Note: the PDK is modified. The flow below ran on IHP SG13G2 with a modified .lib file, in which the cells' delays, pin capacitances and power were randomly rescaled. The results are therefore not those of the original IHP SG13G2. The other PDK files (.lef, .gds, wire RC) are unchanged.

==> config.mk <==
export PLATFORM = ihp-sg13g2
export DESIGN_NAME = mux_stream_rr
export DESIGN_NICKNAME = d
export VERILOG_FILES = /design/src/rtl/mux_stream_rr.sv
export SDC_FILE = /design/constraint.sdc
export NUM_CORES = 1
export LEC_CHECK = 0
export ABC_AREA = 1
export BUFFER_PORTS_ARGS = -buffer_cell sg13g2_buf_2
export CAP_MARGIN = 0
export CELL_PAD_IN_SITES_DETAIL_PLACEMENT = 1
export CELL_PAD_IN_SITES_GLOBAL_PLACEMENT = 2
export CORE_MARGIN = 20
export CORE_UTILIZATION = 27
export DETAILED_ROUTE_END_ITERATION = 6
export LIB_FILES = /design/modified/sg13g2_stdcell_typ_1p20V_25C.lib
export PLACE_DENSITY_LB_ADDON = 0.1
export SYNTH_ARGS = -nofsm -noshare
export SYNTH_HDL_FRONTEND = slang
export SYNTH_SLANG_ARGS = --single-unit
==> constraint.sdc <==
create_clock -name clk -period 2.1 [get_ports clk]
set_clock_uncertainty 0.15 [all_clocks]
set_input_delay 0.21 -clock clk [delete_from_list [all_inputs] [get_ports clk]]
set_output_delay 0.21 -clock clk [all_outputs]
set_load 0.05 [all_outputs]
==> src/rtl/mux_stream_rr.sv <==
// N:1 valid/ready stream mux with fixed-select and round-robin modes and a single output register.
// Optional: define MUX_STREAM_CHAN_ID_EN to add an out_sel port tagging each word with its source.
module mux_stream_rr #(
    parameter int unsigned WIDTH    = 8,
    parameter int unsigned CHANNELS = 4,
    localparam int unsigned SEL_W   = $clog2(CHANNELS)
) (
    input  logic                      clk,
    input  logic                      rst,
    input  logic [CHANNELS*WIDTH-1:0] in_data,
    input  logic [CHANNELS-1:0]       in_valid,
    output logic [CHANNELS-1:0]       in_ready,
    input  logic [SEL_W-1:0]          select,
    input  logic                      mode,
    output logic [WIDTH-1:0]          out_data,
    output logic                      out_valid,
`ifdef MUX_STREAM_CHAN_ID_EN
    output logic [SEL_W-1:0]          out_sel,
`endif
    input  logic                      out_ready
);

    logic [SEL_W-1:0] r_ptr;
    logic [WIDTH-1:0] r_data;
    logic             r_valid;

    logic             w_load;
    logic             w_take;
    logic             w_gnt_vld;
    logic [SEL_W-1:0] w_gnt;
    logic [SEL_W-1:0] w_idx;
    logic [WIDTH-1:0] w_gnt_data;

    always_comb begin
        w_gnt_vld = 1'b0;
        w_gnt     = '0;
        w_idx     = '0;
        if (!mode) begin
            // An out-of-range select matches no k, so it yields no grant.
            for (int k = 0; k < CHANNELS; k++) begin
                if (select == SEL_W'(k) && in_valid[k]) begin
                    w_gnt_vld = 1'b1;
                    w_gnt     = SEL_W'(k);
                end
            end
        end else begin
            // Walk the search order backwards so the earliest candidate after r_ptr wins.
            for (int i = CHANNELS; i >= 1; i--) begin
                w_idx = SEL_W'((int'(r_ptr) + i) % CHANNELS);
                if (in_valid[w_idx]) begin
                    w_gnt_vld = 1'b1;
                    w_gnt     = w_idx;
                end
            end
        end
    end

    assign w_load = !r_valid || out_ready;
    assign w_take = !rst && w_load && w_gnt_vld;

    always_comb begin
        in_ready   = '0;
        w_gnt_data = '0;
        for (int k = 0; k < CHANNELS; k++) begin
            in_ready[k] = w_take && (w_gnt == SEL_W'(k));
            if (w_gnt == SEL_W'(k)) begin
                w_gnt_data = in_data[k*WIDTH +: WIDTH];
            end
        end
    end

    always_ff @(posedge clk) begin
        if (rst) begin
            r_valid <= 1'b0;
            r_data  <= '0;
            r_ptr   <= SEL_W'(CHANNELS - 1);
        end else if (w_load) begin
            if (w_gnt_vld) begin
                r_valid <= 1'b1;
                r_data  <= w_gnt_data;
                r_ptr   <= w_gnt;
            end else begin
                r_valid <= 1'b0;
            end
        end
    end

`ifdef MUX_STREAM_CHAN_ID_EN
    logic [SEL_W-1:0] r_sel;

    always_ff @(posedge clk) begin
        if (rst) begin
            r_sel <= '0;
        end else if (w_load && w_gnt_vld) begin
            r_sel <= w_gnt;
        end
    end

    assign out_sel = r_sel;
`endif

    assign out_data  = r_data;
    assign out_valid = r_valid;

endmodule

==> ihp-sg13g2_excerpts/config.mk <==
# Excerpt of ihp-sg13g2/config.mk
# The design's config.mk overrides what is set with ?=.
export DONT_USE_CELLS += \
sg13g2_lgcp_1 \
sg13g2_sighold \
sg13g2_slgcp_1 \
sg13g2_dfrbp_2
export CORE_MARGIN ?= 17.5
export PLACE_DENSITY ?= 0.65
export MIN_ROUTING_LAYER    ?= Metal2
export MAX_ROUTING_LAYER    ?= Metal5
==> ihp-sg13g2_excerpts/tech.lef <==
# Excerpt of ihp-sg13g2/lef/sg13g2_tech.lef
LAYER Metal1
  TYPE ROUTING ;
  DIRECTION HORIZONTAL ;
  PITCH 0.42 ;
  WIDTH 0.16 ;
END Metal1
LAYER Metal2
  TYPE ROUTING ;
  DIRECTION VERTICAL ;
  PITCH 0.48 ;
  WIDTH 0.20 ;
END Metal2
LAYER Metal3
  TYPE ROUTING ;
  DIRECTION HORIZONTAL ;
  PITCH 0.42 ;
  WIDTH 0.20 ;
END Metal3
LAYER Metal4
  TYPE ROUTING ;
  DIRECTION VERTICAL ;
  PITCH 0.48 ;
  WIDTH 0.20 ;
END Metal4
LAYER Metal5
  TYPE ROUTING ;
  DIRECTION HORIZONTAL ;
  PITCH 0.42 ;
  WIDTH 0.20 ;
END Metal5
# Excerpt of ihp-sg13g2/lef/sg13g2_stdcell.lef
SITE CoreSite
  CLASS CORE ;
  SIZE 0.48 BY 3.78 ;
END CoreSite
==> ihp-sg13g2_excerpts/setRC.tcl <==
# Excerpt of ihp-sg13g2/setRC.tcl
# Resistance in kohm and capacitance in pF, per um of wire. Final timing uses extracted values instead.
set_layer_rc -layer Metal2 -resistance 2.53519E-03 -capacitance 1.69121E-04
set_layer_rc -layer Metal3 -resistance 1.54329E-03 -capacitance 1.82832E-04
set_layer_rc -layer Metal4 -resistance 6.31424E-04 -capacitance 1.66454E-04
set_layer_rc -layer Metal5 -resistance 6.84051E-04 -capacitance 8.57431E-05
set_wire_rc -signal -resistance 2.07259E-03 -capacitance 1.73072E-04
set_wire_rc -clock -resistance 2.48603E-03 -capacitance 1.44812E-04
==> ihp-sg13g2_excerpts/modified/cells.lib <==
/* modified .lib (not the original values) */
/* Excerpt of the modified library that the flow read. It holds, for a selection of cell families,
   the type with the most total area after synthesis of run 1. It also covers part of the worst
   setup path after synthesis of run 1. Some of that path's arcs have their delay table, with only
   the index points near the path's slews and loads. Further tables are examples, with their first
   few index points only. Everything else is left out. */
/* /design/modified/sg13g2_stdcell_typ_1p20V_25C.lib (modified) */
library (sg13g2_stdcell_typ_1p20V_25C) {
  delay_model : table_lookup;
  capacitive_load_unit (1,pf);
  leakage_power_unit : "1pW";
  time_unit : "1ns";
  voltage_unit : "1V";
  nom_voltage : 1.2;
  power_lut_template (POWER_7x7ds1) {
    variable_1 : input_transition_time;
    variable_2 : total_output_net_capacitance;
  }
  lu_table_template (TIMING_DELAY_7x7ds1) {
    variable_1 : input_net_transition;
    variable_2 : total_output_net_capacitance;
  }
  power_lut_template (passive_POWER_7x1ds1) {
    variable_1 : input_transition_time;
  }
  cell (sg13g2_a21oi_1) {
    area : 9.072;
    cell_leakage_power : 90.4368;
    pin (Y) {
      direction : "output";
      function : "!((A1*A2)+B1)";
      timing () {
        related_pin : "A1";
        timing_sense : negative_unate;
        timing_type : combinational;
        cell_rise (TIMING_DELAY_7x7ds1) {
          index_1 ("0.0186, 0.0966, 0.174");
          index_2 ("0.001, 0.0234");
          values ( \
            "0.0623906, 0.237675", \
            "0.0966216, 0.280845", \
            "0.11536, 0.317141" \
          );
        }
      }
      internal_power () {
        related_pin : "B1";
        rise_power (POWER_7x7ds1) {
          index_1 ("0.0186, 0.0966");
          index_2 ("0.001, 0.0234");
          values ( \
            "0.00220478, 0.00264468", \
            "0.00214634, 0.00240001" \
          );
        }
      }
    }
    pin (A1) {
      direction : "input";
      capacitance : 0.00298378;
    }
    pin (A2) {
      direction : "input";
      capacitance : 0.003019;
    }
    pin (B1) {
      direction : "input";
      capacitance : 0.00284951;
    }
  }
  cell (sg13g2_buf_4) {
    area : 14.5152;
    pin (X) {
      direction : "output";
      function : "A";
      timing () {
        related_pin : "A";
        timing_sense : positive_unate;
        timing_type : combinational;
        cell_rise (TIMING_DELAY_7x7ds1) {
          index_1 ("0.0186, 0.0966");
          index_2 ("0.001, 0.0936");
          values ( \
            "0.089287, 0.184555", \
            "0.141828, 0.238586" \
          );
        }
      }
    }
    pin (A) {
      direction : "input";
      capacitance : 0.00310981;
    }
  }
  cell (sg13g2_buf_8) {
    area : 23.5872;
    cell_leakage_power : 297.857;
    pin (X) {
      direction : "output";
      function : "A";
    }
    pin (A) {
      direction : "input";
      capacitance : 0.00719526;
    }
  }
  cell (sg13g2_dfrbpq_1) {
    area : 48.9888;
    cell_leakage_power : 393.097;
    pin (Q) {
      direction : "output";
      function : "IQ";
      timing () {
        related_pin : "CLK";
        timing_sense : non_unate;
        timing_type : rising_edge;
        cell_rise (TIMING_DELAY_7x7ds1) {
          index_1 ("0.0186, 0.0966");
          index_2 ("0.001, 0.0234");
          values ( \
            "0.203206, 0.288023", \
            "0.252048, 0.337613" \
          );
        }
      }
    }
    pin (CLK) {
      direction : "input";
      capacitance : 0.00337901;
      internal_power () {
        rise_power (passive_POWER_7x1ds1) {
          index_1 ("0.0186, 0.0966, 0.174");
          values ( \
            "0.00850604, 0.00820859, 0.00822891" \
          );
        }
      }
    }
    pin (D) {
      direction : "input";
      capacitance : 0.00173194;
    }
    pin (RESET_B) {
      direction : "input";
      capacitance : 0.00620573;
    }
    ff (IQ,IQN) {
      clear : "RESET_B'";
      clocked_on : "CLK";
      next_state : "D";
    }
  }
  cell (sg13g2_inv_1) {
    area : 5.4432;
    cell_leakage_power : 28.9815;
    pin (Y) {
      direction : "output";
      function : "!(A)";
      timing () {
        related_pin : "A";
        timing_sense : negative_unate;
        timing_type : combinational;
        cell_rise (TIMING_DELAY_7x7ds1) {
          index_1 ("0.0186, 0.0966, 0.174");
          index_2 ("0.001, 0.0234");
          values ( \
            "0.0275567, 0.113762", \
            "0.0533768, 0.170688", \
            "0.0662755, 0.21578" \
          );
        }
      }
    }
    pin (A) {
      direction : "input";
      capacitance : 0.00283878;
    }
  }
  cell (sg13g2_nand2_1) {
    area : 7.2576;
    pin (Y) {
      direction : "output";
      function : "!(A*B)";
      timing () {
        related_pin : "B";
        timing_sense : negative_unate;
        timing_type : combinational;
        cell_fall (TIMING_DELAY_7x7ds1) {
          index_1 ("0.0186, 0.0966");
          index_2 ("0.001, 0.0234");
          values ( \
            "0.0410213, 0.149965", \
            "0.0698424, 0.19312" \
          );
        }
      }
    }
    pin (A) {
      direction : "input";
      capacitance : 0.00259734;
    }
    pin (B) {
      direction : "input";
      capacitance : 0.00268031;
    }
  }
  cell (sg13g2_nand2_2) {
    area : 10.8864;
    pin (Y) {
      direction : "output";
      function : "!(A*B)";
      timing () {
        related_pin : "B";
        timing_sense : negative_unate;
        timing_type : combinational;
        cell_rise (TIMING_DELAY_7x7ds1) {
          index_1 ("0.0186, 0.0966");
          index_2 ("0.001, 0.0468, 0.078");
          values ( \
            "0.0287969, 0.10568, 0.156527", \
            "0.0570641, 0.1562, 0.208599" \
          );
        }
      }
    }
    pin (A) {
      direction : "input";
      capacitance : 0.00503246;
    }
    pin (B) {
      direction : "input";
      capacitance : 0.00514182;
    }
  }
  cell (sg13g2_nand3_1) {
    area : 9.072;
    cell_leakage_power : 58.4138;
    pin (Y) {
      direction : "output";
      function : "!(A*B*C)";
      internal_power () {
        related_pin : "C";
        rise_power (POWER_7x7ds1) {
          index_1 ("0.0186, 0.0966, 0.174");
          index_2 ("0.001, 0.0234, 0.039");
          values ( \
            "0.0024215, 0.00243378, 0.00239299", \
            "0.00220291, 0.00232392, 0.00231795", \
            "0.00226457, 0.00226585, 0.00229858" \
          );
        }
      }
    }
    pin (A) {
      direction : "input";
      capacitance : 0.00259179;
    }
    pin (B) {
      direction : "input";
      capacitance : 0.00270854;
    }
    pin (C) {
      direction : "input";
      capacitance : 0.00268125;
    }
  }
  cell (sg13g2_nor2_1) {
    area : 7.2576;
    cell_leakage_power : 53.9003;
    pin (Y) {
      direction : "output";
      function : "!(A+B)";
    }
    pin (A) {
      direction : "input";
      capacitance : 0.00276702;
    }
    pin (B) {
      direction : "input";
      capacitance : 0.00265634;
    }
  }
  cell (sg13g2_nor2_2) {
    area : 10.8864;
    pin (Y) {
      direction : "output";
      function : "!(A+B)";
      timing () {
        related_pin : "B";
        timing_sense : negative_unate;
        timing_type : combinational;
        cell_fall (TIMING_DELAY_7x7ds1) {
          index_1 ("0.0186, 0.0966, 0.174");
          index_2 ("0.001, 0.0234, 0.039");
          values ( \
            "0.0244988, 0.0590369, 0.0806681", \
            "0.0479053, 0.107942, 0.135706", \
            "0.0602414, 0.139951, 0.175465" \
          );
        }
      }
    }
    pin (A) {
      direction : "input";
      capacitance : 0.00528102;
    }
    pin (B) {
      direction : "input";
      capacitance : 0.00509993;
    }
  }
  cell (sg13g2_nor3_1) {
    area : 9.072;
    pin (Y) {
      direction : "output";
      function : "!(A+B+C)";
      timing () {
        related_pin : "C";
        timing_sense : negative_unate;
        timing_type : combinational;
        cell_rise (TIMING_DELAY_7x7ds1) {
          index_1 ("0.0186, 0.0966");
          index_2 ("0.039, 0.0648");
          values ( \
            "0.486721, 0.766415", \
            "0.523863, 0.804325" \
          );
        }
      }
    }
    pin (A) {
      direction : "input";
      capacitance : 0.00273999;
    }
    pin (B) {
      direction : "input";
      capacitance : 0.00275026;
    }
    pin (C) {
      direction : "input";
      capacitance : 0.00263787;
    }
  }
  cell (sg13g2_o21ai_1) {
    area : 9.072;
    cell_leakage_power : 89.9144;
    pin (Y) {
      direction : "output";
      function : "!((A1+A2)*B1)";
      timing () {
        related_pin : "A1";
        timing_sense : negative_unate;
        timing_type : combinational;
        cell_rise (TIMING_DELAY_7x7ds1) {
          index_1 ("0.0186, 0.0966, 0.174");
          index_2 ("0.001, 0.0234, 0.039");
          values ( \
            "0.0862255, 0.288479, 0.426969", \
            "0.122999, 0.330281, 0.469137", \
            "0.14691, 0.366057, 0.505421" \
          );
        }
      }
    }
    pin (A1) {
      direction : "input";
      capacitance : 0.00384357;
    }
    pin (A2) {
      direction : "input";
      capacitance : 0.00380828;
    }
    pin (B1) {
      direction : "input";
      capacitance : 0.00365898;
    }
  }
  cell (sg13g2_tiehi) {
    area : 7.2576;
    cell_leakage_power : 27.2911;
    pin (L_HI) {
      direction : "output";
      function : "1";
    }
  }
  cell (sg13g2_xnor2_1) {
    area : 14.5152;
    cell_leakage_power : 99.3312;
    pin (Y) {
      direction : "output";
      function : "!(A^B)";
      timing () {
        related_pin : "A";
        timing_sense : non_unate;
        timing_type : combinational;
        cell_rise (TIMING_DELAY_7x7ds1) {
          index_1 ("0.0186, 0.0966, 0.174");
          index_2 ("0.001, 0.0234");
          values ( \
            "0.0630995, 0.216241", \
            "0.0950478, 0.253556", \
            "0.114895, 0.285786" \
          );
        }
      }
    }
    pin (A) {
      direction : "input";
      capacitance : 0.00607153;
    }
    pin (B) {
      direction : "input";
      capacitance : 0.00549537;
    }
  }
}
The following results are with the modified .lib, not the original.
# Word level (Yosys, flattened, before mapping)

Cells that the tools add are included.

Register bits: 11
Bits in latches: 0
Memory bits (writable): 0
Bits in read-only memories: 0
Input bits: 42
Output and inout port bits: 13
Word-level logic and storage cells: 63
Memories kept: 0

Add/subtract/negate cells: 4
Multiply operators: 0
Div/mod/pow operators: 0
$lt $le $gt $ge: 4
Equality and inequality tests: 6
Shift-type cells: 0
Mux-type cells: 30
Bitwise gates (word level): 0
Reductions and logical operators: 16

Operators with widths:

| operator                                                    | count |
|---|---|
| 2-to-1 mux 8 bit                                            | 4 |
| 2-to-1 mux 1 bit                                            | 15 |
| 2-to-1 mux 2 bit                                            | 7 |
| less-than comparator 2 x 3 -> 1 bit (second input constant) | 4 |
| logical AND 1 bit                                           | 10 |
| binary-select mux 1 bit (select 2 bit)                      | 4 |
| == test 2 bit (second input constant)                       | 4 |
| adder 2 x 1 -> 2 bit (second input constant)                | 2 |
| adder 2 bit (second input constant)                         | 2 |
| == test 2 x 1 -> 1 bit (second input constant)              | 2 |
| zero test 2 bit                                             | 2 |
| zero test 1 bit                                             | 2 |
| AND reduction 2 bit                                         | 1 |
| logical OR 1 bit                                            | 1 |

# Logic depth before layout (Yosys ltp)

Gate-level depths: netlist of run 1.

Word-level depth: 13
Depth in mapped cells: 17

# Worst setup path before layout of run 1

Ideal clock, no wire load.

Kind: register to output
Start point: reg r_ptr[0]
End point: out in_ready[1]
Data arrival time: 1837 ps
Slack: -97 ps
Stages on the path, launching flop included: 14
Cells stage by stage: dfrbpq_1 buf_16 nand2_1 nand2_2 nor2_2 nor2_2 nand2_2 nand2_2 nand2_2 nand3_1 buf_4 nand2_2 buf_8 nor3_1

Word-level cells in the longest chain between the ends: 10
Elaborated cells on any way between the ends: 25
Those cells by class: 4 x add/sub; 1 x eq/ne; 18 x mux; 2 x reduce/logical

Ends and longest elaborated chain:

| what                                                                      | RTL line | text |
|---|---|---|
| start, declared                                                           | 23       | `logic [SEL_W-1:0] r_ptr;` |
| start signal, assigned                                                    | 76       | `r_ptr <= SEL_W'(CHANNELS - 1);` |
| start signal, assigned                                                    | 81       | `r_ptr <= w_gnt;` |
| adder 2 x 1 -> 2 bit                                                      | 49       | `w_idx = SEL_W'((int'(r_ptr) + i) % CHANNELS);` |
| binary-select mux 1 bit (select 2 bit)                                    | 50       | `if (in_valid[w_idx]) begin` |
| 2-to-1 mux 1 bit (not written as such)                                    | 50       |  |
| 2-to-1 mux 2 bit / 2-to-1 mux 1 bit (equally long branches) (4 in series) | 50       |  |
| 2-to-1 mux 2 bit / 2-to-1 mux 1 bit (equally long branches)               | 38       | `if (!mode) begin` |
| == test 2 x 1 -> 1 bit / logical AND 1 bit (equally long branches)        | 65, 59   |  |
| logical AND 1 bit *                                                       | 65       | `in_ready[k] = w_take && (w_gnt == SEL_W'(k));` |
| end, declared                                                             | 12       | `output logic [CHANNELS-1:0] in_ready,` |

Every way passes the cells marked *; elsewhere a longest branch is shown, timed or not. The select of a mux whose other input is x is not followed.

# Final worst setup path of run 1

Start point: reg r_ptr[0]
End point: out in_ready[0]

Word-level cells in the longest chain between the ends: 10
Elaborated cells on any way between the ends: 25
Those cells by class: 4 x add/sub; 18 x mux; 3 x reduce/logical

Ends and longest elaborated chain:

| what                                                                      | RTL line |
|---|---|
| adder 2 x 1 -> 2 bit                                                      | 49 |
| binary-select mux 1 bit (select 2 bit)                                    | 50 |
| 2-to-1 mux 1 bit (not written as such)                                    | 50 |
| 2-to-1 mux 2 bit / 2-to-1 mux 1 bit (equally long branches) (4 in series) | 50 |
| 2-to-1 mux 2 bit / 2-to-1 mux 1 bit (equally long branches)               | 38 |
| zero test 2 bit / logical AND 1 bit (equally long branches)               | 65, 59 |
| logical AND 1 bit *                                                       | 65 |

Marks and branches as above.

# Use of the excerpt's cells after synthesis of run 1

Instances and area:

| cell            | count | area (sq um) |
|---|---|---|
| dfrbpq_1        | 11    | 538.9 |
| nand3_1         | 30    | 272.2 |
| nand2_1         | 33    | 239.5 |
| a21oi_1         | 13    | 117.9 |
| inv_1           | 20    | 108.9 |
| nor2_1          | 14    | 101.6 |
| nand2_2         | 6     | 65.3 |
| nor2_2          | 6     | 65.3 |
| buf_8           | 2     | 47.2 |
| buf_4           | 2     | 29.0 |
| nor3_1          | 2     | 18.1 |
| o21ai_1         | 2     | 18.1 |
| xnor2_1         | 1     | 14.5 |
| tiehi           | 1     | 7.3 |
| other types (9) | 39    | 428.2 |
| all cells       | 182   | 2072.0 |

# Cell delays on the worst setup path before layout of run 1

Ideal clock, no wire load.

Kind: register to output
Clock arrival at the launching flip-flop: 0.0000 ns

Arcs:

| cell     | pins     | edges        | input slew (ns) | load (pF) | cell delay (ns) | output arrival (ns) |
|---|---|---|---|---|---|---|
| dfrbpq_1 | CLK to Q | rise to rise | 0.0000          | 0.0146    | 0.2428          | 0.2428 |
| buf_16   | A to X   | rise to rise | 0.0900          | 0.0552    | 0.1277          | 0.3705 |
| nand2_1  | B to Y   | rise to fall | 0.0387          | 0.0075    | 0.0811          | 0.4516 |
| nand2_2  | B to Y   | fall to rise | 0.0651          | 0.0108    | 0.0650          | 0.5166 |
| nor2_2   | B to Y   | rise to fall | 0.0511          | 0.0079    | 0.0482          | 0.5648 |
| nor2_2   | A to Y   | fall to rise | 0.0512          | 0.0051    | 0.0768          | 0.6416 |
| nand2_2  | A to Y   | rise to fall | 0.0543          | 0.0075    | 0.0620          | 0.7036 |
| nand2_2  | A to Y   | fall to rise | 0.0480          | 0.0051    | 0.0400          | 0.7436 |
| nand2_2  | A to Y   | rise to fall | 0.0406          | 0.0026    | 0.0436          | 0.7873 |
| nand3_1  | A to Y   | fall to rise | 0.0322          | 0.0032    | 0.0426          | 0.8299 |
| buf_4    | A to X   | rise to rise | 0.0446          | 0.0182    | 0.1245          | 0.9545 |
| nand2_2  | A to Y   | rise to fall | 0.0459          | 0.0300    | 0.1208          | 1.0753 |
| buf_8    | A to X   | fall to fall | 0.1186          | 0.0266    | 0.1468          | 1.2221 |
| nor3_1   | C to Y   | fall to rise | 0.0367          | 0.0500    | 0.6146          | 1.8367 |

Data arrival time: 1.8367 ns
Required time: 1.7400 ns
Slack: -0.0967 ns

The following results are with the modified .lib, not the original.
==> results of run 1 <==
==> cell usage in the layout, fill, tap and decap left out, types with 6 or more instances in the layout <==
cell,n
nor2_2,11
nand4_1,14
buf_2,54
buf_8,11
buf_1,21
buf_4,6
dfrbpq_1,10
nand3_1,30
nand2_1,28
inv_1,18
nor2b_1,8
a21oi_1,12
nor2_1,9
tiehi,11
nand2_2,11
==> critical path: cells and delay by family (launching register included) <==
kind	cells	cell delay (ns)
flip-flops	1	0.31
AND/OR/NAND/NOR	5	0.66
buffers and inverters	3	0.39
XOR/XNOR	1	0.14
AO/OA/AOI/OAI	1	0.10
==> state kept, by name, indices dropped and copies added (netlist names) <==
signal,cells
out_valid,1
r_ptr,2
out_data,8
==> final timing paths <==
check	to	slack (ns)	depth (start not counted)
worst max-delay path	in_ready[0]	-0.08	10
worst min-delay path	out_valid	0.12	3
worst max register to register	out_data[1]	-0.04	16
worst min register to register	out_valid	0.31	2
==> cells by family (layout without fill, tap and decap cells) <==
| group | Yosys count | after routing |
|---|---|---|
| compound gates | 15 | 15 |
| other cells | 1 | 11 |
| flops | 11 | 11 |
| simple gates | 119 | 119 |
| xor+xnor | 2 | 2 |
| buf+inv | 34 | 113 |
==> power by group through the flow <==
stage               combinational (mW)  clock, mW  sequential, mW
floorplan                        0.219          0           0.302
global placement                 0.344          0           0.259
detailed placement               0.355          0           0.262
CTS                              0.391      0.137           0.258
global route                     0.480      0.143           0.261
finish                           0.436      0.131           0.259
==> metal layers <==
layer | vias up | wire, µm | track usage, %
Metal5 | - | 0 | 0
Metal4 | 0 | 81 | 0.235
Metal3 | 12 | 2950 | 9.35
Metal2 | 600 | 3910 | 14.7
Metal1 | 769 | - | -
==> area by class of cell <==
| cell class | instances | area share (%) |
|---|---|---|
| inverters | 21 | 4.32 |
| multi-input cells | 136 | 42.4 |
| flip-flops and latches | 11 | 17.9 |
| repair buffers | 88 | 30.8 |
| clock buffers | 4 | 1.92 |
| tie cells | 11 | 2.64 |
==> stage by stage <==
| stage | hold slack (ns) | utilization (%) | setup TNS, ns |
|---|---|---|---|
| CTS | 0.123 | 39.5 | -0.303 |
| floorplan | 0.210 | - | -0.193 |
| finish | 0.121 | 41.6 | -0.235 |
| detailed placement | 0.293 | 35.9 | -1.28 |
| global route | 0.159 | 41.6 | -1.98 |
| global placement | 0.271 | 35.9 | -0.187 |
==> what timing repair did <==
item	CTS	global route
hold endpoints to repair	0	0
setup buffers	9	5
endpoints found under the setup margin	13	14
pin swaps	8	7
resized for setup	25	25
==> out/results.ini, run 1 <==
[power_and_ir_drop]
comb_power_share_pct = 52.8
internal-power_uw = 504
switching_share_pct = 39.0
ir_worst_vdd_mv = 2.30
powerDensity_mw_per_mm2 = 273
p_sw_uw = 322
pwr-share-clk_pct = 15.8
power.leakage_nw = 123
finalPower_uw = 826
p_seq_share_pct = 31.3

[sta]
fmax_mhz = 458
slew_viol_final = 0
fin_ws_ns = -0.0828
worst_slew_pin_slew_ns = 0.352
finalCriticalPeriod_ns = 2.18
fin_crit_sh_pct = 104
rsz0062_at_grt = yes
drv_fanout = 0
setup_viol = 6
final_hold_viol_count = 0
slew_headroom_pct = 86.0

[cts]
clkTransAtPathRegs_ns = 0.07
numCtsBuffers = 3
h-tree-depth = 1
cts_root_buffer = buf_4
cts_hold_buf = 0
clockBufferDepth = 2
tritoncts = built
clk_latency_ns = 0.23
numClockSinks = 11

[worst_setup_path]
arrival_ns = 1.82
critPathLaunchType = flop
rr_startpoint = r_ptr[0]
cp.required_ns = 1.74
cp_max_fo = 4
setup.worst_path.start = r_ptr[0]
end_kind = primary output
path_class = flop to primary output
slowest_stage = dfrbpq_2
cp_cell_sequence = buf_8 > xnor2_1 > nor2_2 > nor2_1 > nor2b_2 > nor2_2 > buf_1 > a21oi_2 > nor2b_2 > buf_8
critPathMaxStageDelay_ns = 0.31

[logic_synthesis]
syn_area_per_cell_um2 = 11.4
ys_ff_latch = 11
synthXorXnorAreaFrac_pct = 1.40
yosys.area.top_type = dfrbpq_1
synth_comb_area_leader = simple AND/OR/NAND/NOR gates
yosys_warnings = 1
synth.most_common_cell = nand2_1
netlist_top_cells_count = nand2_1, nand3_1, inv_1
netlist_area_mm2 = 0.00207
synth_area_leaders = dfrbpq_1, nand3_1, nand2_1
synthSimpleGateAreaFrac_pct = 50.5
ys_seq_area_share_pct = 26.0
synth_compound_area_share_pct = 6.57
synthCells = 182
synthMuxAreaShare_pct = 0
yosys.cell_types.count = 23
synthFlopType = dfrbpq_1
synthDominantCellAreaShare_pct = 26.0

[drt]
drt_first_pass_iters = 4
drc = 0
vias = 1381
final_antenna_net_count = 0
drt-initial-drc-count = 60
routed_via_density = 5.10
drt_wl_total_um = 6940
drt-wirelength-per-cell_um = 25.6

[place]
io_buffer_count = 54
place_area_mm2 = 0.00261
dp_cells = 255
gp_congestion = 0.549
dp_slack_ns = -0.180
dp_hpwl_um = 5760

[global_routing]
grt_max_degree = 9
overflow = 0
grt.total_usage_pct = 5.91
grt_pass1_wl_um = 10600
antenna_found_initial = 0
grt_pass1_vias = 1596

[die]
boundaryPins = 55
rows = 22
die_y_um = 128
dieArea_mm2 = 0.0163
start_util_pct = 28.5
tapCellCount = 0
dieWidth_um = 128
coreArea_mm2 = 0.00726

[finish]
seq_area_um2 = 541
finalNetCount = 314
drive_gt1_share_pct = 38.4
fin_area_mm2 = 0.00302
multi_input_area_mm2 = 0.00128
antenna_cells = 0
area_delta_synth_final_pct = 45.8
finalNonFillerCells = 271
n_fill_cell = 593

[min_path]
hold_path.class = primary input to flop
holdCritStartpoint = out_ready

[run_status]
status = finished, violations left
violations = setup timing

[flow_run]
max_cap_violations = 0

(Power assumes the default switching activity.)
==> run 2: changes to the inputs <==
RECOVER_POWER = 100   (was not set)
The following results are with the modified .lib, not the original.
==> run 2 against run 1 <==
- the run still ends with setup timing unresolved
- register-to-register slack is essentially flat
- critical path depth unchanged
- sequential cell count unchanged
- hold slack is essentially flat
- combinational power is 2% lower
- final cell count did not move
- fmax about the same
- routed wire length decreased by 0.25%
- via count up 0.36%
- non-clock buffer count unchanged
- largest cell class unchanged
==> out/results.ini, run 2 (synthesized netlist as in run 1, its figures left out) <==
[drt]
drt_first_pass_iters = 4  ; unchanged
drt-wirelength-per-cell_um = 25.5  ; -0.25%
drc = 0  ; unchanged
drt-initial-drc-count = 58  ; -3.3%
routed_via_density = 5.11  ; +0.36%
final_antenna_net_count = 0  ; unchanged
vias = 1386  ; +0.36%
drt_wl_total_um = 6920  ; -0.25%

[global_routing]
grt_util_metal3_pct = 9.35  ; unchanged
grt.total_usage_pct = 5.91  ; unchanged
antenna_found_initial = 0  ; unchanged
grt_pass1_vias = 1596  ; unchanged
grt_busiest_layer = Metal2
grt_max_degree = 9  ; unchanged
grt_use_metal2_pct = 14.7  ; unchanged
overflow = 0  ; unchanged
grt_pass1_wl_um = 10600  ; unchanged
metal4_usage_pct = 0.235  ; unchanged

[sta]
rsz0062_at_grt = yes
fmax_mhz = 458  ; about the same
worst_slew_pin_slew_ns = 0.352  ; -0.0000796 ns
fin_crit_sh_pct = 104  ; about the same
drv_fanout = 0  ; unchanged
final_hold_viol_count = 0  ; unchanged
finalCriticalPeriod_ns = 2.18  ; -0.0000440 ns
fin_ws_ns = -0.0828  ; +0.0000440 ns
setup_viol = 6  ; unchanged
slew_viol_final = 0  ; unchanged
slew_headroom_pct = 86.0  ; about the same

[die]
rows = 22  ; unchanged
coreArea_mm2 = 0.00726  ; unchanged
dieWidth_um = 128  ; unchanged
die_y_um = 128  ; unchanged
dieArea_mm2 = 0.0163  ; unchanged
boundaryPins = 55  ; unchanged
start_util_pct = 28.5  ; unchanged
tapCellCount = 0  ; unchanged

[cts]
h-tree-depth = 1  ; unchanged
numCtsBuffers = 3  ; unchanged
clkTransAtPathRegs_ns = 0.07  ; about the same
tritoncts = built
cts_root_buffer = buf_4
clk_latency_ns = 0.23  ; about the same
numClockSinks = 11  ; unchanged
clockBufferDepth = 2  ; unchanged

[min_path]
hold-path-endpoint = out_valid
hold_path.class = primary input to flop
holdCritStartpoint = out_ready
whs_path_depth = 3  ; unchanged

[finish]
final_cell_mix = buf_2, nand3_1, buf_1
final_common_cell = buf_2
area_delta_synth_final_pct = 44.3
drive_gt1_share_pct = 35.1  ; -3.3 points
finalNonFillerCells = 271  ; unchanged
finalNetCount = 314  ; unchanged
largest_register_ffs = 8  ; unchanged
antenna_cells = 0  ; unchanged

[worst_setup_path]
end_kind = primary output
cp_max_fo = 4  ; unchanged
reg2reg_to = out_data[1]
arrival_ns = 1.82  ; about the same
rr_startpoint = r_ptr[0]
critPathLaunchType = flop
cp_num_buf_inv = 3  ; unchanged
cp.depth = 10  ; unchanged
slowest_stage = dfrbpq_2
cp_top_family = simple AND/OR/NAND/NOR gates
reg2reg_depth = 16  ; unchanged
critPathMaxStageDelay_ns = 0.31  ; about the same
path_class = flop to primary output
cp.required_ns = 1.74  ; about the same
cp_cell_sequence = buf_8 > xnor2_1 > nor2_2 > nor2_1 > nor2b_2 > nor2_2 > buf_1 > a21oi_2 > nor2b_2 > buf_8
rrSetupSlack_ns = -0.04  ; about the same

[power_and_ir_drop]
ir_worst_vdd_mv = 2.30  ; unchanged
power.leakage_nw = 123  ; +0.17%
powerDensity_mw_per_mm2 = 273  ; -0.22%
finalPower_uw = 815  ; -1.2%

[flow_run]
max_cap_violations = 0  ; unchanged

[place]
dp_hpwl_um = 5760  ; unchanged
dp_cells = 255  ; unchanged
gp_congestion = 0.549  ; unchanged
io_buffer_count = 54  ; unchanged

[run_status]
status = finished, violations left
violations = setup timing

run 2: worst max-delay path by stage:
stage | slack, ns | end | startpoint
after detailed placement | -0.18 | out_data[3] | r_ptr[0]
after floorplan | -0.1 | in_ready[1] | r_ptr[0]
after global placement | -0.05 | out_data[4] | r_ptr[0]
after global routing | -0.23 | in_ready[0] | r_ptr[0]
final | -0.08 | in_ready[0] | r_ptr[0]
after CTS | -0.08 | in_ready[2] | r_ptr[0]
run 2: area by class of cell:
type	instances	area, µm²
Fill cell	595	4270
Clock buffer	4	58.1
Multi-Input combinational cell	136	1280
Tie cell	11	79.8
Inverter	21	131
Sequential cell	11	541
Timing Repair Buffer	88	900
run 2: worst min-delay path, delay by kind of cell:
kind,cells,cell delay [ns]
AOI/OAI and AO/OA,1,0.09
buffers and inverters,1,0.06
and+or+nand+nor,1,0.09
run 2: timing repair:
action,in CTS,in global routing
pin swaps,8,7
setup endpoints to repair,13,14
cloned,0,0
hold buffers,0,0
setup buffers,9,5
gates resized for setup,25,25
run 2: metal layers:
| layer | up-vias | wire length, µm |
|---|---|---|
| Metal5 | - | 0 |
| Metal1 | 769 | - |
| Metal3 | 12 | 2950 |
| Metal2 | 605 | 3890 |
| Metal4 | 0 | 81 |
run 2: stage by stage:
stage | TNS [ns] | worst slack (ns) | hold slack (ns) | utilization [%] | area [µm²]
CTS | -0.303 | -0.0804 | 0.123 | 39.5 | 2870
floorplan | -0.193 | -0.0967 | 0.210 | - | 2140
finish | -0.235 | -0.0828 | 0.121 | 41.2 | 2990
detailed placement | -1.28 | -0.180 | 0.293 | 35.9 | 2610
global route | -1.98 | -0.226 | 0.159 | 41.2 | 2990
global placement | -0.187 | -0.0493 | 0.271 | 35.9 | 2610
run 2: where the power goes:
group / total (mW) / switching, mW / internal (mW)
registers: 0.258 / 0.0122 / 0.246
logic: 0.426 / 0.247 / 0.179
clock network: 0.131 / 0.0616 / 0.0692
==> run 3: changes to the inputs <==
ABC_AREA = not set   (was 1)
CORE_ASPECT_RATIO = 1.25   (was not set)
CORE_UTILIZATION = 28   (was 27)
The following results are with the modified .lib, not the original.
==> run 3 against run 2 <==
- the run now ends clean
- sequential share of layout area is 4.7 points higher
- sequential cell count unchanged
- die area down 12%
- via count decreased by 30%
- synthesized cell count down 38%
- critical endpoint is now in_ready[2]
- highest routed layer unchanged
==> out/results.ini, run 3 <==
[worst_setup_path]
rr_startpoint = r_ptr[0]
path_class = flop to primary output
critPathLaunchType = flop
critPathMaxStageDelay_ns = 0.29  ; -0.02 ns
slowest_stage = dfrbpq_2
end_kind = primary output
arrival_ns = 1.61  ; -0.21 ns
cp_cell_sequence = nor2b_1 > o21ai_1 > nand4_1 > buf_2 > buf_1 > nor3_2 > buf_4
cp.required_ns = 1.74  ; about the same
setup.worst_path.start = r_ptr[0]
cp_max_fo = 4  ; unchanged

[sta]
drv_fanout = 0  ; unchanged
setup_viol = 0  ; -6
finalCriticalPeriod_ns = 1.97  ; -0.213 ns
final_hold_viol_count = 0  ; unchanged
rsz0062_at_grt = no
worst_slew_pin_slew_ns = 0.298  ; -0.0543 ns
slew_viol_final = 0  ; unchanged
slew_headroom_pct = 88.1  ; +2.2 points
fin_crit_sh_pct = 93.8  ; -10 points
timing.hold.ws_ns = 0.122  ; +0.00123 ns
fin_setup_tns_ns = 0  ; +0.235 ns
fmax_mhz = 508  ; +11%

[drt]
vias = 966  ; -30%
routed_via_density = 5.19  ; +1.5%
drt_wl_total_um = 5130  ; -26%
drt-wirelength-per-cell_um = 27.6  ; +8.0%
drt-initial-drc-count = 46  ; -21%
drc = 0  ; unchanged
final_antenna_net_count = 0  ; unchanged
drt_first_pass_iters = 4  ; unchanged

[power_and_ir_drop]
powerDensity_mw_per_mm2 = 253  ; -7.3%
switching_share_pct = 32.5  ; -6.9 points
comb_power_share_pct = 37.2  ; -15 points
p_seq_share_pct = 41.9  ; +10 points
p_sw_uw = 196  ; -39%
pwr-share-clk_pct = 20.9  ; +4.9 points
ir_worst_vdd_mv = 2.22  ; -3.2%
power.leakage_nw = 102  ; -17%
finalPower_uw = 602  ; -26%
internal-power_uw = 406  ; -18%

[die]
tapCellCount = 0  ; unchanged
dieWidth_um = 111  ; -13%
start_util_pct = 30.0  ; +1.4 points
die_y_um = 129  ; +0.78%
rows = 22  ; unchanged
dieArea_mm2 = 0.0143  ; -12%
coreArea_mm2 = 0.00587  ; -19%
boundaryPins = 55  ; unchanged

[global_routing]
grt_pass1_vias = 1111  ; -30%
grt_max_degree = 9  ; unchanged
overflow = 0  ; unchanged
grt_pass1_wl_um = 7680  ; -28%
antenna_found_initial = 0  ; unchanged
grt.total_usage_pct = 5.03  ; -0.88 points

[cts]
clk_latency_ns = 0.23  ; about the same
numCtsBuffers = 3  ; unchanged
cts_hold_buf = 0  ; unchanged
clkTransAtPathRegs_ns = 0.07  ; about the same
cts_root_buffer = buf_4
clockBufferDepth = 2  ; unchanged
h-tree-depth = 1  ; unchanged
numClockSinks = 11  ; unchanged
tritoncts = built

[min_path]
hold_path.class = primary input to flop
holdCritStartpoint = out_ready

[place]
gp_congestion = 0.558  ; +1.6%
dp_hpwl_um = 4350  ; -25%
dp_cells = 179  ; -30%
io_buffer_count = 54  ; unchanged

[finish]
antenna_cells = 0  ; unchanged
n_fill_cell = 449  ; -25%
area_delta_synth_final_pct = 35.4
drive_gt1_share_pct = 33.9  ; -1.2 points
final_common_cell = buf_2
seq_area_um2 = 543  ; +0.34%
multi_input_area_mm2 = 0.00106  ; -17%
finalNetCount = 229  ; -27%
final_cell_mix = buf_2, buf_1, nor2b_1, tiehi, nor2_1
largest_register_ffs = 8  ; unchanged
finalNonFillerCells = 186  ; -31%

[logic_synthesis]
synth.most_common_cell = nor2b_1
yosys.cell_types.count = 29  ; +26%
yosys_warnings = 1  ; unchanged
netlist_top_cells_count = nor2b_1, dfrbpq_1, nor2_1
yosys.area.top_type = dfrbpq_1
netlist_area_mm2 = 0.00176  ; -15%
syn_area_per_cell_um2 = 15.7  ; +38%
synth_area_leaders = dfrbpq_1, mux4_1, nor2b_1
synthCells = 112  ; -38%
synthFlopType = dfrbpq_1
ys_seq_area_share_pct = 30.7  ; +4.6 points
synthDominantCellAreaShare_pct = 30.7  ; +4.6 points
ys_ff_latch = 11  ; unchanged

[flow_run]
max_cap_violations = 0  ; unchanged

[run_status]
status = finished, final reports clean

-- run 3: cell types whose count changed in the layout (fill, tap and decap cells not counted), moves of 10 or more --
cell,before,now
inv_1,18,6
nand4_1,14,1
nand3_1,30,2
nor2_2,11,0
buf_8,10,0
nand2_2,11,1
nand2_1,28,4
buf_1,30,18
-- run 3: repair_timing --
action                                  4_1_cts  5_1_grt
gates resized for setup                       2        7
pin swaps                                     2        1
endpoints found under the setup margin        2        6
setup buffers                                 3        0
gates cloned                                  0        0
-- run 3: worst max-delay path, delay by kind of cell, from the launching register on --
family / cells / cell delay, ns
buffers and inverters: 3 / 0.51
and+or+nand+nor: 3 / 0.43
DFF: 1 / 0.29
AOI/OAI and AO/OA: 1 / 0.15
-- run 3: worst paths after layout --
| kind | endpoint | slack [ns] | cells past startpoint |
|---|---|---|---|
| setup / recovery | in_ready[2] | 0.13 | 7 |
| setup reg to reg | out_data[4] | 0.18 | 8 |
| hold reg to reg | out_data[7] | 0.26 | 2 |
| hold / removal | out_valid | 0.12 | 3 |
-- run 3: final cells by class --
class	instances	area share [%]
Sequential cell	11	22.8
Timing Repair Buffer	68	25.5
Inverter	6	1.37
Tie cell	11	3.35
Clock buffer	4	2.44
Multi-Input combinational cell	86	44.6
-- run 3: cells by family (layout without fill, tap and decap cells) --
group           count (synthesis)  after routing  share of synthesized area, %
compound gates                 13             13                          7.43
simple gates                   61             61                          32.4
other cells                     1             11                         0.413
mux                            12             12                          19.5
flops                          11             11                          30.7
buf+inv                        14             78                          9.60
-- run 3: power groups by stage --
stage / combinational [mW] / sequential [mW] / clock, mW
2_1_floorplan: 0.124 / 0.288 / 0
3_3_place_gp: 0.220 / 0.255 / 0
3_5_place_dp: 0.225 / 0.256 / 0
4_1_cts: 0.229 / 0.252 / 0.132
5_1_grt: 0.244 / 0.254 / 0.141
6_report: 0.224 / 0.252 / 0.126
-- run 3: per-layer routing --
layer	global-route usage (%)	vias to the layer above	wire length, µm	part of all wire, %
Metal1	-	546	-	-
Metal2	13.6	416	2940	57
Metal3	7.45	4	2190	43
Metal4	0	0	3	0.058
Metal5	0	-	0	0
-- run 3: metrics by stage --
stage | setup slack [ns] | utilization, % | cell area, µm²
floorplan | 0.0518 | - | 1830
global placement | -0.00647 | 38.7 | 2270
detailed placement | -0.0671 | 38.7 | 2270
CTS | 0.0171 | 40.2 | 2360
global route | 0.00690 | 40.6 | 2380
finish | 0.130 | 40.6 | 2380
